<file path="config.mk">
export PLATFORM = ihp-sg13g2
export DESIGN_NAME = fetch_ctrl
export DESIGN_NICKNAME = d
export VERILOG_FILES = /design/src/rtl/fetch_ctrl_pkg.sv /design/src/rtl/fetch_buf.sv /design/src/rtl/fetch_ctrl.sv
export SDC_FILE = /design/constraint.sdc
export NUM_CORES = 1
export LEC_CHECK = 0
export BUFFER_PORTS_ARGS = -buffer_cell sg13g2_buf_1
export CAP_MARGIN = 20
export CORE_MARGIN = 25
export CORE_UTILIZATION = 40
export CTS_BUF_LIST = sg13g2_buf_8
export DETAILED_ROUTE_END_ITERATION = 10
export HOLD_SLACK_MARGIN = 0.06
export PLACE_DENSITY = 0.62
export SYNTH_ARGS = -nofsm -noshare
export SYNTH_HDL_FRONTEND = slang
export SYNTH_SLANG_ARGS = --single-unit
</file>
<file path="constraint.sdc">
create_clock -name clk -period 2.8 [get_ports clk]
set_input_delay 0.28 -clock clk [delete_from_list [all_inputs] [get_ports clk]]
set_output_delay 0.28 -clock clk [all_outputs]
set_load 0.02 [all_outputs]
</file>
<file path="src/rtl/fetch_ctrl_pkg.sv">
// Shared types and constants for the instruction-fetch sequencer.
// The state encoding is fixed because it also appears in the global defines.
package fetch_ctrl_pkg;

    localparam int WORD_WIDTH = 32;
    localparam logic [WORD_WIDTH-1:0] ZERO_WORD = '0;

    typedef enum logic [1:0] {
        S_IDLE = 2'd0,
        S_REQ  = 2'd1,
        S_DROP = 2'd2,
        S_FULL = 2'd3
    } fc_state_e;

endpackage

</file>
<file path="src/rtl/fetch_buf.sv">
// Output register toward ID plus a one-entry skid slot.
// Flush has priority over every other control.
module fetch_buf
    import fetch_ctrl_pkg::*;
#(
    parameter int W = WORD_WIDTH
) (
    input  logic         clk,
    input  logic         rst,
    input  logic         load,
    input  logic         skid_load,
    input  logic         shift,
    input  logic         consume,
    input  logic         flush,
    input  logic [W-1:0] in_data,
    input  logic [W-1:0] in_pc,
    output logic [W-1:0] inst_out,
    output logic [W-1:0] inst_pc,
    output logic         inst_valid,
    output logic         skid_valid
);

    logic [W-1:0] skid_data;
    logic [W-1:0] skid_pc;

    // A consumed slot is zeroed so ID always sees a nop while inst_valid is low.
    always_ff @(posedge clk) begin
        if (rst) begin
            inst_out   <= '0;
            inst_pc    <= '0;
            inst_valid <= 1'b0;
            skid_data  <= '0;
            skid_pc    <= '0;
            skid_valid <= 1'b0;
        end else if (flush) begin
            inst_out   <= '0;
            inst_valid <= 1'b0;
            skid_valid <= 1'b0;
        end else begin
            if (shift) begin
                inst_out   <= skid_data;
                inst_pc    <= skid_pc;
                inst_valid <= 1'b1;
                skid_valid <= 1'b0;
            end else if (load) begin
                inst_out   <= in_data;
                inst_pc    <= in_pc;
                inst_valid <= 1'b1;
            end else if (consume) begin
                inst_out   <= '0;
                inst_valid <= 1'b0;
            end
            if (skid_load) begin
                skid_data  <= in_data;
                skid_pc    <= in_pc;
                skid_valid <= 1'b1;
            end
        end
    end

endmodule

</file>
<file path="src/rtl/fetch_ctrl.sv">
// Fetch sequencer: issues one memory request per PC, stalls the PC until it
// completes, and drops wrong-path data after a branch redirect.
module fetch_ctrl
    import fetch_ctrl_pkg::*;
#(
    parameter int W = WORD_WIDTH
) (
    input  logic         clk,
    input  logic         rst,
    input  logic [W-1:0] pc_in,
    input  logic         redirect,
    output logic         pc_stall,
    output logic         imem_req,
    output logic [W-1:0] imem_addr,
    input  logic         imem_ack,
    input  logic [W-1:0] imem_rdata,
    input  logic         id_ready,
    output logic [W-1:0] inst_out,
    output logic [W-1:0] inst_pc,
    output logic         inst_valid
);

    fc_state_e    state, state_next;
    logic [W-1:0] addr_q;
    logic         buf_load, skid_load, buf_shift, buf_flush;
    logic         skid_valid;
    logic         slot_free;

    // addr_q keeps the in-flight address once the PC has moved to a branch target.
    always_ff @(posedge clk) begin
        if (rst) begin
            state  <= S_IDLE;
            addr_q <= '0;
        end else begin
            state <= state_next;
            if (state == S_REQ) begin
                addr_q <= pc_in;
            end
        end
    end

    assign slot_free = !inst_valid || id_ready;

    always_comb begin
        state_next = state;
        buf_load   = 1'b0;
        skid_load  = 1'b0;
        buf_shift  = 1'b0;
        buf_flush  = redirect;
        case (state)
            S_IDLE: state_next = S_REQ;
            S_REQ: begin
                if (redirect) begin
                    state_next = imem_ack ? S_REQ : S_DROP;
                end else if (imem_ack) begin
                    if (slot_free) begin
                        buf_load = 1'b1;
                    end else begin
                        skid_load  = 1'b1;
                        state_next = S_FULL;
                    end
                end
            end
            S_DROP: begin
                if (imem_ack) begin
                    state_next = S_REQ;
                end
            end
            S_FULL: begin
                if (redirect) begin
                    state_next = S_REQ;
                end else if (id_ready) begin
                    buf_shift  = 1'b1;
                    state_next = S_REQ;
                end
            end
            default: state_next = S_IDLE;
        endcase
    end

    assign imem_req  = (state == S_REQ) || (state == S_DROP);
    assign imem_addr = (state == S_DROP) ? addr_q : pc_in;
    assign pc_stall  = !(redirect || ((state == S_REQ) && imem_ack));

    fetch_buf #(.W(W)) u_buf (
        .clk        (clk),
        .rst        (rst),
        .load       (buf_load),
        .skid_load  (skid_load),
        .shift      (buf_shift),
        .consume    (inst_valid && id_ready),
        .flush      (buf_flush),
        .in_data    (imem_rdata),
        .in_pc      (pc_in),
        .inst_out   (inst_out),
        .inst_pc    (inst_pc),
        .inst_valid (inst_valid),
        .skid_valid (skid_valid)
    );

endmodule

</file>
<file path="ihp-sg13g2_excerpts/config.mk">
# From ihp-sg13g2/config.mk (excerpt)
# A value set with ?= is a default, which the design's own settings replace.
export DONT_USE_CELLS += \
sg13g2_lgcp_1 \
sg13g2_sighold \
sg13g2_slgcp_1 \
sg13g2_dfrbp_2
export IO_PLACER_V ?= Metal2
export IO_PLACER_H ?= Metal3
export MIN_ROUTING_LAYER    ?= Metal2
export MAX_ROUTING_LAYER    ?= Metal5
</file>
<file path="ihp-sg13g2_excerpts/tech.lef">
# From ihp-sg13g2/lef/sg13g2_tech.lef (excerpt)
LAYER Metal1
  TYPE ROUTING ;
  DIRECTION HORIZONTAL ;
  PITCH 0.42 ;
  WIDTH 0.16 ;
END Metal1
LAYER Metal2
  TYPE ROUTING ;
  DIRECTION VERTICAL ;
  PITCH 0.48 ;
  WIDTH 0.20 ;
END Metal2
LAYER Metal3
  TYPE ROUTING ;
  DIRECTION HORIZONTAL ;
  PITCH 0.42 ;
  WIDTH 0.20 ;
END Metal3
LAYER Metal4
  TYPE ROUTING ;
  DIRECTION VERTICAL ;
  PITCH 0.48 ;
  WIDTH 0.20 ;
END Metal4
LAYER Metal5
  TYPE ROUTING ;
  DIRECTION HORIZONTAL ;
  PITCH 0.42 ;
  WIDTH 0.20 ;
END Metal5
# From ihp-sg13g2/lef/sg13g2_stdcell.lef (excerpt)
SITE CoreSite
  CLASS CORE ;
  SIZE 0.48 BY 3.78 ;
END CoreSite
</file>
<file path="ihp-sg13g2_excerpts/setRC.tcl">
# From ihp-sg13g2/setRC.tcl (excerpt)
# kohm/um and pF/um, for estimates until the routed wires are extracted.
set_layer_rc -layer Metal2 -resistance 2.53519E-03 -capacitance 1.69121E-04
set_layer_rc -layer Metal3 -resistance 1.54329E-03 -capacitance 1.82832E-04
set_layer_rc -layer Metal4 -resistance 6.31424E-04 -capacitance 1.66454E-04
set_layer_rc -layer Metal5 -resistance 6.84051E-04 -capacitance 8.57431E-05
set_wire_rc -signal -resistance 2.07259E-03 -capacitance 1.73072E-04
set_wire_rc -clock -resistance 2.48603E-03 -capacitance 1.44812E-04
</file>
<file path="ihp-sg13g2_excerpts/cells.lib">
/* Parts of the Liberty data used for synthesis and timing (excerpt, values as in the source). It
   holds, for a selection of cell families, the type with the most total area after synthesis (run
   1). It also covers part of the worst setup path after layout (run 1). Some of that path's arcs
   have their delay table, in full. Everything else is left out. */
/* ihp-sg13g2/lib/sg13g2_stdcell_typ_1p20V_25C.lib */
library (sg13g2_stdcell_typ_1p20V_25C) {
  delay_model : table_lookup;
  capacitive_load_unit (1,pf);
  leakage_power_unit : "1pW";
  time_unit : "1ns";
  voltage_unit : "1V";
  nom_temperature : 25;
  nom_voltage : 1.2;
  operating_conditions (sg13g2_stdcell_typ_1p20V_25C) {
    process : 1;
    temperature : 25;
    voltage : 1.2;
  }
  lu_table_template (TIMING_DELAY_7x7ds1) {
    variable_1 : input_net_transition;
    variable_2 : total_output_net_capacitance;
  }
  cell (sg13g2_a21oi_1) {
    area : 9.072;
    cell_leakage_power : 114.477;
    pin (Y) {
      direction : "output";
      function : "!((A1*A2)+B1)";
      max_capacitance : 0.3;
    }
    pin (A1) {
      direction : "input";
      capacitance : 0.00301392;
    }
    pin (A2) {
      direction : "input";
      capacitance : 0.00304949;
    }
    pin (B1) {
      direction : "input";
      capacitance : 0.00287829;
    }
  }
  cell (sg13g2_buf_1) {
    area : 7.2576;
    pin (X) {
      direction : "output";
      function : "A";
      max_capacitance : 0.3;
      timing () {
        related_pin : "A";
        timing_sense : positive_unate;
        timing_type : combinational;
        cell_rise (TIMING_DELAY_7x7ds1) {
          index_1 ("0.0186, 0.0966, 0.174, 0.3294, 0.6408, 1.263, 2.5074");
          index_2 ("0.001, 0.0234, 0.039, 0.0648, 0.108, 0.18, 0.3");
          values ( \
            "0.0497009, 0.115315, 0.158891, 0.230819, 0.350969, 0.551218, 0.884669", \
            "0.0829743, 0.149228, 0.192875, 0.26469, 0.385024, 0.585176, 0.91895", \
            "0.103788, 0.170779, 0.214343, 0.286279, 0.406452, 0.606907, 0.940268", \
            "0.132908, 0.202704, 0.246186, 0.317797, 0.437829, 0.63809, 0.971759", \
            "0.172056, 0.249008, 0.292117, 0.363637, 0.483223, 0.683356, 1.01661", \
            "0.224761, 0.315172, 0.358203, 0.429152, 0.5489, 0.747993, 1.08054", \
            "0.295565, 0.406667, 0.45348, 0.525325, 0.64542, 0.845755, 1.1786" \
          );
        }
      }
    }
    pin (A) {
      direction : "input";
      capacitance : 0.00226339;
    }
  }
  cell (sg13g2_dfrbpq_1) {
    area : 48.9888;
    cell_leakage_power : 510.516;
    pin (Q) {
      direction : "output";
      function : "IQ";
      max_capacitance : 0.3;
    }
    pin (CLK) {
      direction : "input";
      capacitance : 0.00276968;
    }
    pin (D) {
      direction : "input";
      capacitance : 0.00141962;
    }
    pin (RESET_B) {
      direction : "input";
      capacitance : 0.00508666;
    }
    ff (IQ,IQN) {
      clear : "RESET_B'";
      clocked_on : "CLK";
      next_state : "D";
    }
  }
  cell (sg13g2_inv_1) {
    area : 5.4432;
    pin (Y) {
      direction : "output";
      function : "!(A)";
      max_capacitance : 0.3;
      timing () {
        related_pin : "A";
        timing_sense : negative_unate;
        timing_type : combinational;
        cell_fall (TIMING_DELAY_7x7ds1) {
          index_1 ("0.0186, 0.0966, 0.174, 0.3294, 0.6408, 1.263, 2.5074");
          index_2 ("0.001, 0.0234, 0.039, 0.0648, 0.108, 0.18, 0.3");
          values ( \
            "0.0198838, 0.0721482, 0.106608, 0.163526, 0.258838, 0.417664, 0.68239", \
            "0.0396842, 0.11785, 0.155482, 0.21366, 0.309006, 0.467732, 0.732414", \
            "0.0504068, 0.151895, 0.196172, 0.259858, 0.357974, 0.517016, 0.781368", \
            "0.0639681, 0.20284, 0.259958, 0.33725, 0.447722, 0.613551, 0.87889", \
            "0.0825663, 0.278092, 0.355484, 0.457674, 0.59548, 0.788178, 1.07181", \
            "0.10692, 0.382434, 0.493138, 0.633677, 0.820791, 1.06594, 1.40599", \
            "0.138582, 0.518518, 0.678865, 0.883179, 1.1421, 1.4823, 1.92415" \
          );
        }
      }
    }
    pin (A) {
      direction : "input";
      capacitance : 0.00286745;
    }
  }
  cell (sg13g2_mux2_1) {
    area : 18.144;
    cell_leakage_power : 246.339;
    pin (X) {
      direction : "output";
      function : "(!S*A0)+(S*A1)";
      max_capacitance : 0.3;
    }
    pin (A0) {
      direction : "input";
      capacitance : 0.00278055;
    }
    pin (A1) {
      direction : "input";
      capacitance : 0.00288461;
    }
    pin (S) {
      direction : "input";
      capacitance : 0.00505031;
    }
  }
  cell (sg13g2_nand2_1) {
    area : 7.2576;
    cell_leakage_power : 81.2456;
    pin (Y) {
      direction : "output";
      function : "!(A*B)";
      max_capacitance : 0.3;
    }
    pin (A) {
      direction : "input";
      capacitance : 0.00288593;
    }
    pin (B) {
      direction : "input";
      capacitance : 0.00297812;
    }
  }
  cell (sg13g2_o21ai_1) {
    area : 9.072;
    cell_leakage_power : 126.64;
    pin (Y) {
      direction : "output";
      function : "!((A1+A2)*B1)";
      max_capacitance : 0.3;
    }
    pin (A1) {
      direction : "input";
      capacitance : 0.00337155;
    }
    pin (A2) {
      direction : "input";
      capacitance : 0.0033406;
    }
    pin (B1) {
      direction : "input";
      capacitance : 0.00320963;
    }
  }
}
</file>
-- Use of the excerpt's cells after synthesis (run 1)
- instances and area (library cell ; count ; area (um2)):
    dfrbpq_1 ; 163 ; 7985.2
    a21oi_1 ; 197 ; 1787.2
    nand2_1 ; 195 ; 1415.2
    mux2_1 ; 32 ; 580.6
    o21ai_1 ; 34 ; 308.4
    buf_1 ; 42 ; 304.8
    inv_1 ; 38 ; 206.8
    types not in the excerpt (17) ; 155 ; 1731.5
    total ; 856 ; 14319.8

-- Worst setup path after layout (run 1), arc by arc
With extracted wires. A load is pins plus wire; the timer also models wire resistance, so a delay can differ from the table's value at that load.
- kind: reg-to-output
- clock arrival at the launching flip-flop: 0.3026 ns
- arcs (library cell ; timing arc ; edges ; input wire delay (ns) ; input transition (ns) ; fanout ; load (pF) ; cell delay (ns)):
    dfrbpq_1 ; CLK -> Q ; rise -> rise ; 0.0000 ; 0.0263 ; 7 ; 0.0289 ; 0.2404
    inv_1 ; A -> Y ; rise -> fall ; 0.0002 ; 0.1228 ; 2 ; 0.0087 ; 0.0730
    nand2_1 ; B -> Y ; fall -> rise ; 0.0000 ; 0.0509 ; 7 ; 0.0513 ; 0.1850
    buf_1 ; A -> X ; rise -> rise ; 0.0002 ; 0.2167 ; 8 ; 0.0671 ; 0.3007
    buf_1 ; A -> X ; rise -> rise ; 0.0011 ; 0.2772 ; 8 ; 0.0562 ; 0.2826
    mux2_1 ; S -> X ; rise -> fall ; 0.0010 ; 0.2337 ; 1 ; 0.0052 ; 0.2173
    buf_1 ; A -> X ; fall -> fall ; 0.0001 ; 0.0413 ; 1 ; 0.0237 ; 0.1183
- arrival time: 1.7229 ns
- required time: 2.5200 ns
- setup slack: 0.7971 ns

==> results of run 1 <==
==> worst max-delay path, cell delays in order, from the launching register on <==
cell and delay [ns]:
dfrbpq_1 0.24, inv_1 0.07, nand2_1 0.19, buf_1 0.30, buf_1 0.28, mux2_1 0.22, buf_1 0.12
==> cell families after synthesis <==
group	share of synthesized area, %
AO/OA/AOI/OAI	20.4
AND/OR/NAND/NOR	13.2
flip-flops	55.8
buffers and inverters	6.58
multiplexers	4.05
other	0.0507
==> worst max-delay path by stage <==
stage                        start  cells past startpoint            endpoint  slack, ns
after floorplan           state[0]                      6       imem_addr[10]       1.59
after global placement    state[0]                      7   u_buf.skid_pc[15]       0.99
after detailed placement  redirect                      8  u_buf.inst_out[21]       0.93
after CTS                 state[0]                      6       imem_addr[18]       0.76
after global routing      state[0]                      6       imem_addr[13]       0.60
final                     state[0]                      6       imem_addr[18]       0.80
==> per-stage QoR <==
stage               hold WS (ns)  util [%]  instances
finish                     0.167      51.1       1253
global placement           0.286      47.7       1201
CTS                        0.144      51.1       1253
floorplan                  0.277         -       1018
detailed placement         0.292      47.7       1201
global route               0.136      51.1       1253
==> per-layer routing <==
metal	vias to the layer above	share of wire [%]	track usage, %
Metal1	3674	-	-
Metal2	2995	54	17.6
Metal3	45	45	11.9
Metal4	0	0.54	0.0150
Metal5	-	0	0
==> where the power goes <==
part	switching (W)	total [W]	internal [W]
Clock	0.000695	0.00198	0.00128
Combinational	0.000222	0.000318	0.0000961
Sequential	0.0000213	0.00325	0.00323
==> flip-flops by register name (all words and copies together) (netlist names) <==
signal,count
addr_q,32
state,2
u_buf.inst_out,32
u_buf.inst_pc,32
u_buf.inst_valid,1
u_buf.skid_data,32
u_buf.skid_pc,32
==> layout make-up <==
class	count	share of cell area [%]
clock buffers	49	6.48
clock inverters	3	0.0915
inverters	38	1.16
multi-input cells	574	30.2
flip-flops and latches	163	44.8
tie cells	163	6.63
repair buffers	263	10.7
==> layout by cell type (no fill, tap or decap), types with 30 or more instances in the layout <==
| cell | instances |
|---|---|
| a21oi_2 | 30 |
| buf_1 | 263 |
| nand2_1 | 195 |
| dfrbpq_1 | 163 |
| a21oi_1 | 197 |
| mux2_1 | 32 |
| a22oi_1 | 34 |
| buf_8 | 49 |
| tiehi | 163 |
| inv_1 | 41 |
| o21ai_1 | 34 |
| nand3_1 | 33 |
==> reports/results.ini, run 1 <==
[status]
outcome=complete, but fails checks
violations=fanout limit

[timing]
timing.final.crit_share_pct=71.5
worst_slack_ns=0.797
tns_ns=0
setup_viol=0
clock_skew_ns=0.00612
relSlewSlack_pct=83.3
finalMaxSlewViolations=0
min_period_ns=2.00
rsz0062_at_grt=false
fmax_ghz=0.499
worst_pin_slew_ns=0.419
drv_fanout=1
hold_violations=0

[worst_hold_path]
hp-start=imem_rdata[4]
worstHoldPathCells=3
hold_end=u_buf.skid_data[4]
hp-class=input port to flop

[setup_path]
r2r_setup_slack_ns=1.00
cp-end-kind=output port
r2r_cells=7
critPathLaunchType=flop
crit_type=flop to output port
crit_arrival_ns=1.72
crit_fanout=8
required_ns=2.52
r2r_start=state[0]
r2r-end=u_buf.skid_pc[18]

[cells_and_area]
regArea_um2=7990
area_growth_pct=24.6
layout.nets=1321
nFillCells=2063
multiInputGateArea_um2=5390
drive_above_1_share_pct=6.38
fin_area_um2=17800
n_antenna_cell=0

[global_route]
grt_start_max_net_pins=17
grt_pass1_wl_mm=48.0
grt_usage_pct=7.23
gr-total-overflow=0
grt_pass1_vias=7050
antenna_found_initial=0

[route]
routedWlPerCell_um=25.2
drtIter0Drc=252
viasPerCell=5.36
vias=6714
wl_mm=31.5
drc=0
ant_nets=0
route.metal3.wl_mm=14.2
wl_metal2_mm=17.1
dr_wl_metal4_um=171
drtPass1Iterations=4

[place]
hpwl_mm=25.3
port_buffers=167
place.gp.congestion=0.536
dp_slack_ns=0.934
dpl-instance-area_um2=16700

[clocking]
path_clk_slew_ns=0.03
clock_latency_ns=0.31
ctsHoldBuffers=0
clockBufferDepth=3
cts.sinks=163
cts_resized=0
cts_tree=built
htreeDepth=5
cts_root_buffer=buf_8
post-cts-setup-buffers=0
cts_made_buffers=49

[pwr]
peakVddDrop_v=0.00815
p_leak_nw=1140
totalPowerFinal_w=0.00555
power.density_nw_per_um2=311

[synthesis]
netlist_area_um2=14300
yosysWarnings=1
yosysTopAreaCell=dfrbpq_1
synth_seq_cells=163
synth.area.top_cells=dfrbpq_1 (56%), a21oi_1 (12%), nand2_1 (9.9%)
synth_top_area_share_pct=55.8
synth-main-ff-cell=dfrbpq_1
yosys.cell_count.top_type=a21oi_1
synth.distinct_cells=24
seq_area_frac_synth_pct=55.8
yosys-top-cells-count=a21oi_1 (197), nand2_1 (195), dfrbpq_1 (163), buf_1 (42), inv_1 (38)
avgSynthCellArea_um2=16.7
synthCells=856

[floorplan]
start_util_pct=41.0
chipHeight_um=239
die_area_um2=57200
ioPinCount=168
die_x_um=239
nWellTaps=0
rows=49
fp.coreArea_um2=34900

[job]
cap_violations=0

(Power assumes the default switching activity.)
==> run 2: changes to the inputs <==
clock period = 1.91 ns   (was 2.8 ns; I/O delays follow)
==> run 2 against run 1 <==
The run still ends with fanout limit unresolved. Clock skew decreased by 0.0018 ns. Largest power group unchanged. Sequential cell count did not move. Sequential power is 47% higher. Register-to-register slack lost 0.56 ns. Global-route usage is 0.19 points higher. Utilization grew 1.1 points.
==> reports/results.ini, run 2 (synthesis gave the netlist of run 1 again) <==
[timing]
fmax_ghz=0.622
worst_slack_ns=0.303  ; was 0.797 ns
worst_pin_slew_ns=0.454  ; was 0.419 ns
relSlewSlack_pct=81.9  ; was 83.3%
rsz0062_at_grt=false  ; unchanged
whs_ns=0.0786  ; was 0.167 ns
drv_fanout=1  ; unchanged
clock_skew_ns=0.00429  ; was 0.00612 ns
timing.final.crit_share_pct=84.1
min_period_ns=1.61
tns_ns=0  ; unchanged
setup_viol=0  ; unchanged
hold_violations=0  ; unchanged
finalMaxSlewViolations=0  ; unchanged

[place]
port_buffers=167  ; unchanged
post-place-cells=1218  ; was 1201
place.gp.congestion=0.535  ; was 0.536
dp_slack_ns=0.385  ; was 0.934 ns
hpwl_mm=25.6  ; was 25.3 mm

[pwr]
peakVddDrop_v=0.0170  ; was 0.00815 V
p_leak_nw=1120  ; was 1140 nW
power.density_nw_per_um2=448  ; was 311 nW/um^2

[route]
routedWlPerCell_um=24.9  ; was 25.2 um
drtPass1Iterations=6  ; was 4
top_layer=Metal4  ; unchanged
vias=6798  ; was 6714
wl_metal2_mm=17.1  ; about the same
ant_nets=0  ; unchanged
wl_mm=31.9  ; was 31.5 mm
route.metal3.wl_mm=14.4  ; was 14.2 mm
drtIter0Drc=366  ; was 252
viasPerCell=5.29  ; was 5.36
drc=0  ; unchanged
dr_wl_metal4_um=454  ; was 171 um

[cells_and_area]
instances_no_fill=1285  ; was 1253
post-route-util_pct=52.2  ; was 51.1%
final_common_cell=buf_1  ; unchanged
drive_above_1_share_pct=7.00  ; was 6.38%
final_cell_mix=buf_1 (270), a21oi_1 (197), nand2_1 (195), dfrbpq_1 (163), tiehi (163)  ; was buf_1 (263), a21oi_1 (197), nand2_1 (195), dfrbpq_1 (163), tiehi (163)
area_growth_pct=27.4  ; was 24.6%
layout.nets=1353  ; was 1321
n_antenna_cell=0  ; unchanged

[setup_path]
critPathLaunchType=flop  ; unchanged
crit_type=flop to output port  ; unchanged
r2r_setup_slack_ns=0.44  ; was 1.00 ns
cp-end-kind=output port  ; unchanged
crit_fanout=7  ; was 8
crit_arrival_ns=1.42  ; was 1.72 ns
required_ns=1.72  ; was 2.52 ns

[clocking]
cts_made_buffers=49  ; unchanged
cts_root_buffer=buf_8  ; unchanged
cts.sinks=163  ; unchanged
path_clk_slew_ns=0.02  ; was 0.03 ns
clock_latency_ns=0.30  ; was 0.31 ns
post-cts-setup-buffers=0  ; unchanged
htreeDepth=5  ; unchanged
clockBufferDepth=3  ; unchanged
cts_tree=built  ; unchanged

[global_route]
gr-total-overflow=0  ; unchanged
grt_pass1_vias=7167  ; was 7050
grt_usage_pct=7.41  ; was 7.23%
antenna_found_initial=0  ; unchanged
grt_pass1_wl_mm=49.5  ; was 48.0 mm
grt_start_max_net_pins=17  ; unchanged

[floorplan]
die_x_um=239  ; unchanged
chipHeight_um=239  ; unchanged
rows=49  ; unchanged
die_area_um2=57200  ; unchanged
ioPinCount=168  ; unchanged
nWellTaps=0  ; unchanged
fp.coreArea_um2=34900  ; unchanged
start_util_pct=41.0  ; unchanged

[status]
violations=fanout limit  ; unchanged
outcome=complete, but fails checks  ; unchanged

[worst_hold_path]
hp-class=input port to flop  ; unchanged

[job]
cap_violations=0  ; unchanged

==> run 2: routing by layer <==
metal,vias up,track usage [%]
Metal4,0,0
Metal2,3011,18.2
Metal1,3735,-
Metal5,-,0
Metal3,52,12.1
==> run 2: final cells by class <==
cell class	count	area [um^2]
clock buffer	49	1160
clock inverter	3	16.3
fill	2040	16700
inverter	38	207
multi-input combinational	574	5390
sequential	163	7990
tie	163	1180
timing repair buffer	295	2310
==> run 2: stage by stage <==
stage	total power (W)	area (um^2)
after floorplan	0.00509	15500
after CTS	0.00820	18200
after detailed placement	0.00528	16800
final	0.00818	18200
after global routing	0.00842	18200
after global placement	0.00527	16800
==> run 2: power breakdown <==
group	internal [W]	total [W]	switching, W
Combinational	0.000162	0.000489	0.000328
Clock	0.00188	0.00292	0.00104
Sequential	0.00473	0.00477	0.0000313
Total	0.00678	0.00818	0.00140
==> run 2: critical path, stage by stage (launching register included) <==
cell and delay [ns]:
dfrbpq_1 0.23, inv_1 0.07, nand2_1 0.11, buf_2 0.17
buf_1 0.20, mux2_1 0.20, buf_1 0.12
==> run 2: worst paths after layout <==
check,depth (start not counted),from,to
max,6,state[0],imem_addr[20]
max reg2reg,7,state[0],u_buf.inst_pc[8]
min,3,imem_rdata[16],u_buf.skid_data[16]
min reg2reg,2,u_buf.skid_pc[17],u_buf.skid_pc[17]
==> run 2: what timing repair did <==
| item | in CTS | in global routing |
|---|---|---|
| resized for setup | 0 | 0 |
| hold buffers | 13 | 2 |
| hold endpoints to repair | 13 | 2 |
==> run 3: changes to the inputs <==
ABC_AREA = 1   (was unset)
PLACE_DENSITY = 0.61   (was 0.62)
clock period = 1.6 ns   (was 1.91 ns; I/O delays follow)
==> run 3 against run 2 <==
The run still ends with fanout limit unresolved. Non-clock buffer count rose by 31. Final area rose by 6.6%. Highest routed layer unchanged. Clock skew rose by 0.0015 ns. Utilization fell by 0.57 points. Sequential power rose by 22%. Cell count rose by 17%. Area after synthesis rose by 7.1%. Via count rose by 12%. Clock power rose by 20%. Sequential cell count did not move. Count of clock-buffer cells in the layout did not move.
==> reports/results.ini, run 3 <==
[floorplan]
die_area_um2=60400  ; was 57200 um^2
start_util_pct=40.7  ; was 41.0%
ioPinCount=168  ; unchanged
fp.coreArea_um2=37700  ; was 34900 um^2
rows=51  ; was 49
chipHeight_um=246  ; was 239 um
die_x_um=246  ; was 239 um
nWellTaps=0  ; unchanged

[clocking]
clockBufferDepth=3  ; unchanged
cts.sinks=163  ; unchanged
htreeDepth=5  ; unchanged
clock_latency_ns=0.30  ; about the same
cts_tree=built  ; unchanged
post-cts-setup-buffers=0  ; unchanged
cts_root_buffer=buf_8  ; unchanged
path_clk_slew_ns=0.03  ; was 0.02 ns
cts_made_buffers=49  ; unchanged

[cells_and_area]
post-route-util_pct=51.6  ; was 52.2%
nFillCells=2285  ; was 2040
final_common_cell=buf_1  ; unchanged
area_growth_pct=26.8  ; was 27.4%
layout.nets=1577  ; was 1353
multiInputGateArea_um2=5460  ; was 5390 um^2
n_antenna_cell=0  ; unchanged
final_cell_mix=buf_1 (273), o21ai_1 (192), inv_1 (167), dfrbpq_1 (163), tiehi (163)  ; was buf_1 (270), a21oi_1 (197), nand2_1 (195), dfrbpq_1 (163), tiehi (163)
drive_above_1_share_pct=5.43  ; was 7.00%
regArea_um2=7990  ; unchanged

[place]
hpwl_mm=26.1  ; was 25.6 mm
port_buffers=167  ; unchanged
place.gp.congestion=0.546  ; was 0.535

[pwr]
p_leak_nw=1220  ; was 1120 nW
peakVddDrop_v=0.00628  ; was 0.0170 V
power.density_nw_per_um2=527  ; was 448 nW/um^2

[setup_path]
r2r_cells=9  ; was 7
required_ns=1.44  ; was 1.72 ns
crit_fanout=8  ; was 7
cpMaxStageDelayCell=dfrbpq_1  ; unchanged
cp-end-kind=output port  ; unchanged
cp_cell_sequence=inv_1 > nor2_2 > buf_4 > buf_2 > buf_1 > o21ai_1 > buf_1  ; was inv_1 > nand2_1 > buf_2 > buf_1 > mux2_1 > buf_1
slowest_delay_ns=0.21  ; was 0.23 ns
critPathLaunchType=flop  ; unchanged
r2r-end=u_buf.inst_out[5]  ; was u_buf.inst_pc[8]
cp_common_cell=buf_1  ; unchanged
crit_type=flop to output port  ; unchanged
r2r_start=state[0]  ; unchanged
r2r_setup_slack_ns=0.23  ; was 0.44 ns
crit_arrival_ns=1.23  ; was 1.42 ns

[global_route]
gr-total-overflow=0  ; unchanged
grt_pass1_vias=7735  ; was 7167
grt_usage_pct=7.15  ; was 7.41%
grt_start_max_net_pins=17  ; unchanged
antenna_found_initial=0  ; unchanged
grt_pass1_wl_mm=50.9  ; was 49.5 mm

[synthesis]
yosysWarnings=1  ; unchanged
netlist_area_um2=15300  ; was 14300 um^2
seq_area_frac_synth_pct=52.1  ; was 55.8%
yosys-top-cells-count=o21ai_1 (192), inv_1 (164), dfrbpq_1 (163), nand2_1 (134), a21oi_1 (132)  ; was a21oi_1 (197), nand2_1 (195), dfrbpq_1 (163), buf_1 (42), inv_1 (38)
avgSynthCellArea_um2=14.6  ; was 16.7 um^2
yosys.cell_count.top_type=o21ai_1  ; was a21oi_1
synthCells=1052  ; was 856
synth_seq_cells=163  ; unchanged
synth.area.top_cells=dfrbpq_1 (52%), o21ai_1 (11%), a21oi_1 (7.8%)  ; was dfrbpq_1 (56%), a21oi_1 (12%), nand2_1 (9.9%)
synth-main-ff-cell=dfrbpq_1  ; unchanged
yosysTopAreaCell=dfrbpq_1  ; unchanged
synth.distinct_cells=25  ; was 24
synth_top_area_share_pct=52.1  ; was 55.8%

[worst_hold_path]
hp-start=pc_in[4]  ; was imem_rdata[16]
hold_end=u_buf.skid_pc[4]  ; was u_buf.skid_data[16]
hp-class=input port to flop  ; unchanged
worstHoldPathCells=3  ; unchanged

[timing]
tns_ns=0  ; unchanged
fmax_ghz=0.717
rsz0062_at_grt=false  ; unchanged
min_period_ns=1.39
clock_skew_ns=0.00583  ; was 0.00429 ns
drv_fanout=1  ; unchanged
timing.final.crit_share_pct=87.2
setup_viol=0  ; unchanged
relSlewSlack_pct=82.1  ; was 81.9%
hold_violations=0  ; unchanged
worst_pin_slew_ns=0.448  ; was 0.454 ns
finalMaxSlewViolations=0  ; unchanged

[status]
violations=fanout limit  ; unchanged
outcome=complete, but fails checks  ; unchanged

[route]
drtIter0Drc=377  ; was 366
ant_nets=0  ; unchanged
vias=7642  ; was 6798
routedWlPerCell_um=21.8  ; was 24.9 um
drc=0  ; unchanged
drtPass1Iterations=4  ; was 6
wl_mm=32.9  ; was 31.9 mm
viasPerCell=5.06  ; was 5.29

[job]
cap_violations=0  ; unchanged

[run 3: cells by family (layout without fill, tap and decap cells)]
family | Yosys count | count (layout) | share of synthesized area [%]
compound gates | 326 | 326 | 19.3
other cells | 1 | 163 | 0.0473
simple gates | 312 | 312 | 16.2
buf+inv | 250 | 545 | 12.4
flops | 163 | 163 | 52.1
[run 3: worst max path at each step]
stage	startpoint	end	slack [ns]	depth (start not counted)
floorplan	u_buf.inst_valid	u_buf.inst_out[0]	0.64	9
CTS	state[1]	imem_addr[15]	0.005	7
detailed placement	redirect	u_buf.inst_pc[22]	0.15	8
global route	state[1]	imem_addr[15]	0.04	7
finish	state[1]	imem_addr[15]	0.21	7
global placement	redirect	u_buf.inst_pc[21]	0.17	8
[run 3: layer usage]
layer	vias up	routed length, um	track usage [%]
Metal5	-	0	0
Metal4	0	512	0.0424
Metal3	77	15600	12.2
Metal2	3318	16800	16.8
Metal1	4247	-	-
[run 3: area by class of cell]
| type | instances | area share [%] |
|---|---|---|
| clock buffers | 49 | 5.94 |
| clock inverters | 3 | 0.0840 |
| repair buffers | 326 | 14.0 |
| multi-input cells | 638 | 28.1 |
| inverters | 167 | 4.74 |
| flip-flops and latches | 163 | 41.1 |
| tie cells | 163 | 6.08 |
[run 3: worst max-delay path: cells and delay by family, from the launching register on]
family | cells | cell delay (ns)
flops | 1 | 0.21
buf+inv | 5 | 0.56
compound gates | 1 | 0.08
simple gates | 1 | 0.08
[run 3: what timing repair did]
action | 4_1_cts | 5_1_grt
resized for setup | 2 | 8
endpoints found under the hold margin | 34 | 1
endpoints found under the setup margin | 15 | 17
hold buffers | 28 | 1
[run 3: power breakdown]
part / switching, W / internal (W) / total [W]
clock network: 0.00125 / 0.00225 / 0.00349
registers: 0.0000631 / 0.00576 / 0.00582
logic: 0.000592 / 0.000335 / 0.000926
total: 0.00190 / 0.00834 / 0.0102
[run 3: metrics by stage]
| step | worst slack [ns] | cells | instance area (um^2) | hold WS (ns) | power [W] |
|---|---|---|---|---|---|
| global route | 0.0391 | 1509 | 19400 | 0.0603 | 0.0106 |
| CTS | 0.00464 | 1508 | 19400 | 0.0600 | 0.0103 |
| detailed placement | 0.150 | 1428 | 17800 | 0.279 | 0.00675 |
| finish | 0.206 | 1509 | 19400 | 0.0810 | 0.0102 |
| floorplan | 0.641 | 1214 | 16500 | 0.216 | 0.00645 |
| global placement | 0.171 | 1428 | 17800 | 0.275 | 0.00674 |
